[config.mk]
export PLATFORM = asap7
export DESIGN_NAME = fft_conv_top
export DESIGN_NICKNAME = d
export VERILOG_FILES = /design/src/rtl/fft_conv_top.sv
export SDC_FILE = /design/constraint.sdc
export NUM_CORES = 2
export LEC_CHECK = 0
export CORE_MARGIN = 1
export CORE_UTILIZATION = 46
export CORNER = BC
export DETAILED_ROUTE_END_ITERATION = 8
export DONT_BUFFER_PORTS = 1
export PLACE_DENSITY_LB_ADDON = 0.3
export SKIP_CTS_REPAIR_TIMING = 1
export SYNTH_ARGS = -nofsm -noshare
export SYNTH_HDL_FRONTEND = slang
export SYNTH_SLANG_ARGS = --single-unit
[constraint.sdc]
# times in ps, capacitances in fF
create_clock -name clk -period 2730 [get_ports clk]
set_clock_uncertainty 5 [all_clocks]
set_input_delay 819 -clock clk [delete_from_list [all_inputs] [get_ports clk]]
set_output_delay 819 -clock clk [all_outputs]
set_load 2 [all_outputs]
[src/rtl/fft_conv_top.sv]
// Direct 3x3 valid-mode convolution of a 64x64 image, SRAM-to-SRAM.
// Optional FFT_CONV_RELU_EN clamps negative results to zero at write time.
module fft_conv_top #(
  parameter int IN_H   = 64,
  parameter int IN_W   = 64,
  parameter int K      = 3,
  parameter int DATA_W = 32,
  parameter int ADDR_W = 16
) (
  input  logic              clk,
  input  logic              rst_n,
  input  logic              valid,
  output logic              Ready,
  output logic [ADDR_W-1:0] input_addr,
  input  logic [DATA_W-1:0] input_rdata,
  output logic [ADDR_W-1:0] weight_addr,
  input  logic [DATA_W-1:0] weight_rdata,
  output logic              output_wen,
  output logic [ADDR_W-1:0] output_addr,
  input  logic [DATA_W-1:0] output_rdata,
  output logic [DATA_W-1:0] output_wdata
);

  localparam int OUT_H = IN_H - K + 1;
  localparam int OUT_W = IN_W - K + 1;
  localparam int NT    = K * K;
  localparam int CW    = $clog2(NT + 1);

  typedef enum logic [2:0] {
    S_IDLE, S_LOAD_W, S_CALC, S_WRITE, S_DONE
  } state_t;

  state_t              state_q;
  logic [CW-1:0]       cnt_q;
  logic [DATA_W-1:0]   acc_q;
  logic [DATA_W-1:0]   w_q [NT];
  logic [ADDR_W-1:0]   r_q, c_q;
  logic                ready_q, wen_q;
  logic [ADDR_W-1:0]   iaddr_q, waddr_q, oaddr_q;
  logic [DATA_W-1:0]   wdata_q;

  logic [DATA_W-1:0]   prod, sum_d, wdata_d;
  logic [ADDR_W-1:0]   r_nx, c_nx;
  logic                last_px;
  logic                unused_rdata;

  assign unused_rdata = ^output_rdata;

  function automatic logic [ADDR_W-1:0] pix_addr(
    input logic [ADDR_W-1:0] r,
    input logic [ADDR_W-1:0] c,
    input logic [CW-1:0]     t
  );
    logic [ADDR_W-1:0] kr, kc;
    kr = ADDR_W'(t / CW'(K));
    kc = ADDR_W'(t % CW'(K));
    return (r + kr) * ADDR_W'(IN_W) + c + kc;
  endfunction

  // Weights live in a rotating register file: tap t always sits in w_q[0].
  assign prod  = input_rdata * w_q[0];
  assign sum_d = acc_q + prod;

  always_comb begin
`ifdef FFT_CONV_RELU_EN
    wdata_d = sum_d[DATA_W-1] ? '0 : sum_d;
`else
    wdata_d = sum_d;
`endif
  end

  always_comb begin
    last_px = (r_q == ADDR_W'(OUT_H - 1)) && (c_q == ADDR_W'(OUT_W - 1));
    r_nx    = r_q;
    c_nx    = c_q + 1'b1;
    if (c_q == ADDR_W'(OUT_W - 1)) begin
      c_nx = '0;
      r_nx = r_q + 1'b1;
    end
  end

  always_ff @(posedge clk or posedge rst_n) begin
    if (rst_n) begin
      state_q <= S_IDLE;
      cnt_q   <= '0;
      acc_q   <= '0;
      r_q     <= '0;
      c_q     <= '0;
      ready_q <= 1'b0;
      wen_q   <= 1'b0;
      iaddr_q <= '0;
      waddr_q <= '0;
      oaddr_q <= '0;
      wdata_q <= '0;
      for (int i = 0; i < NT; i++) w_q[i] <= '0;
    end else begin
      unique case (state_q)
        S_IDLE: begin
          if (valid) begin
            r_q     <= '0;
            c_q     <= '0;
            cnt_q   <= '0;
            acc_q   <= '0;
            waddr_q <= '0;
            state_q <= S_LOAD_W;
          end
        end
        S_LOAD_W: begin
          if (cnt_q != '0) begin
            for (int i = 0; i < NT - 1; i++) w_q[i] <= w_q[i+1];
            w_q[NT-1] <= weight_rdata;
          end
          if (cnt_q == CW'(NT)) begin
            cnt_q   <= '0;
            iaddr_q <= pix_addr(r_q, c_q, '0);
            state_q <= S_CALC;
          end else begin
            cnt_q <= cnt_q + 1'b1;
            if (cnt_q < CW'(NT - 1))
              waddr_q <= ADDR_W'(cnt_q) + 1'b1;
          end
        end
        S_CALC: begin
          if (cnt_q != '0) begin
            acc_q <= sum_d;
            for (int i = 0; i < NT - 1; i++) w_q[i] <= w_q[i+1];
            w_q[NT-1] <= w_q[0];
          end
          if (cnt_q == CW'(NT)) begin
            cnt_q   <= '0;
            wen_q   <= 1'b1;
            oaddr_q <= r_q * ADDR_W'(OUT_W) + c_q;
            wdata_q <= wdata_d;
            state_q <= S_WRITE;
          end else begin
            cnt_q <= cnt_q + 1'b1;
            if (cnt_q < CW'(NT - 1))
              iaddr_q <= pix_addr(r_q, c_q, cnt_q + 1'b1);
          end
        end
        S_WRITE: begin
          wen_q <= 1'b0;
          acc_q <= '0;
          if (last_px) begin
            ready_q <= 1'b1;
            state_q <= S_DONE;
          end else begin
            r_q     <= r_nx;
            c_q     <= c_nx;
            iaddr_q <= pix_addr(r_nx, c_nx, '0);
            state_q <= S_CALC;
          end
        end
        S_DONE: begin
          if (!valid) begin
            ready_q <= 1'b0;
            state_q <= S_IDLE;
          end
        end
        default: state_q <= S_IDLE;
      endcase
    end
  end

  assign Ready        = ready_q;
  assign input_addr   = iaddr_q;
  assign weight_addr  = waddr_q;
  assign output_wen   = wen_q;
  assign output_addr  = oaddr_q;
  assign output_wdata = wdata_q;

endmodule

**Word level (Yosys, flattened, before mapping)**

Cells that the tools add are included.

- Flip-flop bits (word level): 441
- Input bits: 99
- Word-level logic and storage cells: 115

- Add/subtract/negate cells: 11
- Multipliers: 2
- Div/mod/pow operators: 2
- Order comparisons: 1
- Equality and inequality tests: 20
- Muxes and demuxes: 35
- Reduce and logical (&&, ||, !) cells: 23

Operators by type and width:

| cell | count |
|---|---|
| 288-bit 2-to-1 mux | 2 |
| 288-bit case mux with 2 select lines | 1 |
| 16-bit 2-to-1 mux | 11 |
| 16-bit case mux with 2 select lines | 3 |
| 32-bit case mux with 3 select lines | 1 |
| 16-bit adder | 5 |
| 32-bit 2-to-1 mux | 2 |
| 16-bit case mux with 3 select lines | 1 |
| 16-bit by 1-bit adder with 16-bit output, second input constant | 2 |
| 32-bit adder | 1 |
| 16-bit by 6-bit == test with 1-bit output, second input constant | 2 |
| 32-bit by 32-bit multiplier with 32-bit output | 1 |
| 2-bit inequality test, second input constant | 13 |
| 4-bit by 2-bit divider with 16-bit output, second input constant | 1 |
| 4-bit by 2-bit modulo with 16-bit output, second input constant | 1 |
| 16-bit by 5-bit multiplier with 15-bit output, second input constant | 1 |
| 3-bit 2-to-1 mux | 5 |
| 3-bit case mux with 5 select lines | 1 |
| 3-bit AND reduction | 4 |
| 4-bit AND reduction | 3 |
| 2-bit nonzero test | 6 |
| 10-bit adder | 1 |
| 4-bit 2-to-1 mux | 2 |
| 4-bit case mux with 2 select lines | 1 |
| 16 further kinds | 23 |

**Depth between registers and ports, before layout**

- Depth in word-level cells: 8
- Depth in mapped cells: 38
- Depth with buffers taken out: 34

**Least setup slack after synthesis**

Ideal clock, no wire load.

- Path type: input port to flip-flop
- Start: input port input_rdata[1]
- End: register acc_q[30]
- Library setup time: 14.8 ps
- Data arrival time: 1672.6 ps
- Setup slack: 1037.6 ps
- Stages: 38
- Path buffers: 5
- Cell sequence: BUFx2 > BUFx2 > BUFx2 > BUFx2 > NAND2x1 > XOR2x2 > XOR2x2 > FAx1 > FAx1 > NOR2x1 > AO21x1 > AO22x1 > AO32x1 > XNOR2x2 > XOR2x2 > XNOR2x2 > AO32x1 > FAx1 > [... 2 more ...] > AOI22x1 > AO22x1 > AO21x1 > BUFx2 > FAx1 > MAJx2 > AOI211x1 > AOI21x1 > OAI21x1 > AOI21x1 > OA222x2 > OR2x2 > MAJx2 > MAJx2 > MAJx2 > MAJx2 > XNOR2x2 > AO22x1

- Longest elaborated chain between the ends: 4

RTL lines:

| what | RTL line | text |
|---|---|---|
| start: declaration | 15 | `input logic [DATA_W-1:0] input_rdata,` |
| 32-bit by 32-bit multiplier with 32-bit output | 61 | `assign prod = input_rdata * w_q[0];` |
| 32-bit adder | 62 | `assign sum_d = acc_q + prod;` |
| 32-bit 2-to-1 mux | 124 | `if (cnt_q != '0) begin` |
| 32-bit case mux with 3 select lines | 97 | `unique case (state_q)` |
| end signal: assignment | 125 | `acc_q <= sum_d;` |
| end: declaration | 35 | `logic [DATA_W-1:0] acc_q;` |

No other way between the ends. The select of a mux whose other input is x is not followed.
A chain may end at the register's enable or synchronous reset.

**Worst setup path in the final report**

- Start: input port input_rdata[2]
- End: register acc_q[30]

The elaborated chain is that of the path after synthesis.

==> reports/qor.txt <==
Final hold violations: 0
Sequential-to-total area share from yosys stat: 29.5%
Clock sinks: 430
Slew @ Worst Pin: 375 ps
Most common cell after layout, fill and taps aside: INVx1
Multi-input gate area: 335 sq um
CP arrival: 1680 ps
Most frequent cells in the layout: 816 x INVx1, 675 x AND2x2, 487 x FAx1, 430 x DFFASRHQNx1, 430 x TIEHIx1
Req. time, crit path: 2785 ps
Gr usage total: 10.0%
Die X: 36.6 um
Critical-path maximum fanout: 37
Final HPWL DP: 8330 um
FF-to-FF setup slack: 1740 ps
Crit path max-delay cell type: FAx1
Core Area: 1190 sq um
Max transition margin: -17.3%
Routability congestion estimate: 0.583
Worst path buffer plus inverter count: 1
Die area: 1340 sq um
Root buf cell: BUFx8
Total CTS buffers: 25
Period utilization: 59.5%
CP max stage delay: 103 ps
Vias per Instance: 7.14
M3 WL post-DR: 5790 um
Vias in the first global route: 32556
Top post-synthesis cells by area: DFFASRHQNx1 30%, FAx1 18%, AND2x2 11%
CP Launch Type: primary input
Share of the synthesized area in the top cell type: 29.5%
Synthesized instance count: 4188
RSZ-0062 raised after global routing: no
Clock latency on the worst-skew pair: 80 ps
Top Family by Delay on Critical Path: adder cells
Total grt overflow: 0
Clock-pin slew on the worst setup and hold paths: 16 ps
DRT iter0 DRCs: 799
Synthesis-stage register bit count: 430
Largest net degree at the start of global routing: 140
Setup tns final: 0 ps
TritonCTS clock tree: done
Most used DFF post-synth: DFFASRHQNx1
Area added between synthesis and finish: 4.23%
Violated checks: max-slew violations
CTS max path bufs: 3
Worst min-delay path class: flop to flop
FILL cells: 6058
Final min period: 1624 ps
Site Rows: 127
Number of port buffers: 0
First-pass DRT Iterations: 4
Antenna Nets Post-Route: 0
M4 Routed Length: 1080 um
Netlist Area Pre-Place: 552 sq um
Cell variety after synth: 40
Endpoints failing setup: 0
Number of max-cap violations: 0
Drt drc: 0
Setup crit end kind: flop
Htree depth: 1
Pins Over Slew Limit: 122
Setup CP Type: primary input to flop
WL per Instance: 2.32 um
Status: finished with violations
Post-Route WL: 11000 um
I/O Pins: 181
Ys Warns: 1
First-pass GRT wire length: 17600 um
Area leader, netlist: DFFASRHQNx1
Fmax: 616 MHz
Initial Util: 46.6%
Diodes inserted: 0
Die Y: 36.6 um
Async set-reset flop share out of synthesis: 100%
Mean post-synth cell area: 0.132 sq um
Vias: 33970
Share of cells above drive strength 1: 30.4%
M2 WL: 3920 um
Fin nets: 5004
Reg area: 163 sq um
-- area by class of cell --
cell class	instances	area share, %
inverters	817	6.22
clock inverters	13	0.388
tie cells	441	3.35
clock buffers	33	1.59
flip-flops and latches	430	28.3
well taps	318	1.61
multi-input cells	2686	58.2
repair buffers	17	0.309
-- metal layers --
layer  up-vias  part of all wire (%)  global-route usage (%)
M1       11631                     -                       -
M2       20374                    36                    23.8
M3        1796                    53                    21.7
M4         167                   9.8                    1.84
M5           2                   2.0                    1.32
M6           0                     0                       0
M7           -                     0                       0
-- final timing paths --
check / endpoint / startpoint / cells past startpoint
min reg2reg: w_q[55] / w_q[55] / 1
max reg2reg: output_wdata[30] / w_q[259] / 34
min: w_q[55] / w_q[55] / 1
max: acc_q[30] / input_rdata[2] / 33
min in group asynchronous: weight_addr[4] / rst_n / 1
max in group asynchronous: w_q[55] / rst_n / 4
-- worst register-to-register path: cells and delay by family (launching register included) --
family,cells,stage delay (ps)
fa+ha+maj,10,328
compound gates,13,268
simple gates,3,86
flops,1,52
xor+xnor,6,160
buf+inv,2,74
-- kinds of logic (layout without fill, tap and decap cells) --
logic type	after synthesis	after routing	share of synthesized area (%)
XOR/XNOR	303	303	8.81
buffers and inverters	1070	880	9.84
AO/OA/AOI/OAI	646	646	13.3
AND/OR/NAND/NOR	1187	1187	19.0
other	2	441	0.0159
flip-flops	430	430	29.5
adder cells (fa/ha/maj)	550	550	19.5
-- stage by stage --
step	std cells	hold slack, ps	cell area, sq um	worst slack, ps	utilization, %
detailed placement	4709	33.6	564	1048	47.6
global placement	4709	33.0	564	1054	47.6
global route	4755	34.4	575	1092	48.5
floorplan	4627	31.9	571	1038	-
CTS	4755	31.8	575	1131	48.5
finish	4755	33.6	575	1106	48.5
-- registers in the layout (all words and copies together) (netlist names) --
register      count
output_wdata     32
input_addr       16
c_q              16
weight_addr       5
output_wen        1
Ready             1
cnt_q             4
acc_q            32
output_addr      16
w_q             288
state_q           3
r_q              16
-- synthesized netlist by cell type, drive strengths merged (12+ instances only) --
master / count
BUF: 253
OR2: 41
AND2: 675
OR3: 71
AND3: 45
AO32: 12
NOR2: 73
OAI21: 29
AO21: 74
AO22: 25
NAND2: 249
XOR2: 95
INV: 817
AND4: 12
MAJ: 63
OA21: 119
DFFASRHQN: 430
AOI21: 277
XNOR2: 208
FA: 487
OA211: 70
Power is not shown: default switching activity piles up to over one toggle a cycle in this logic, so the estimate is an artifact.
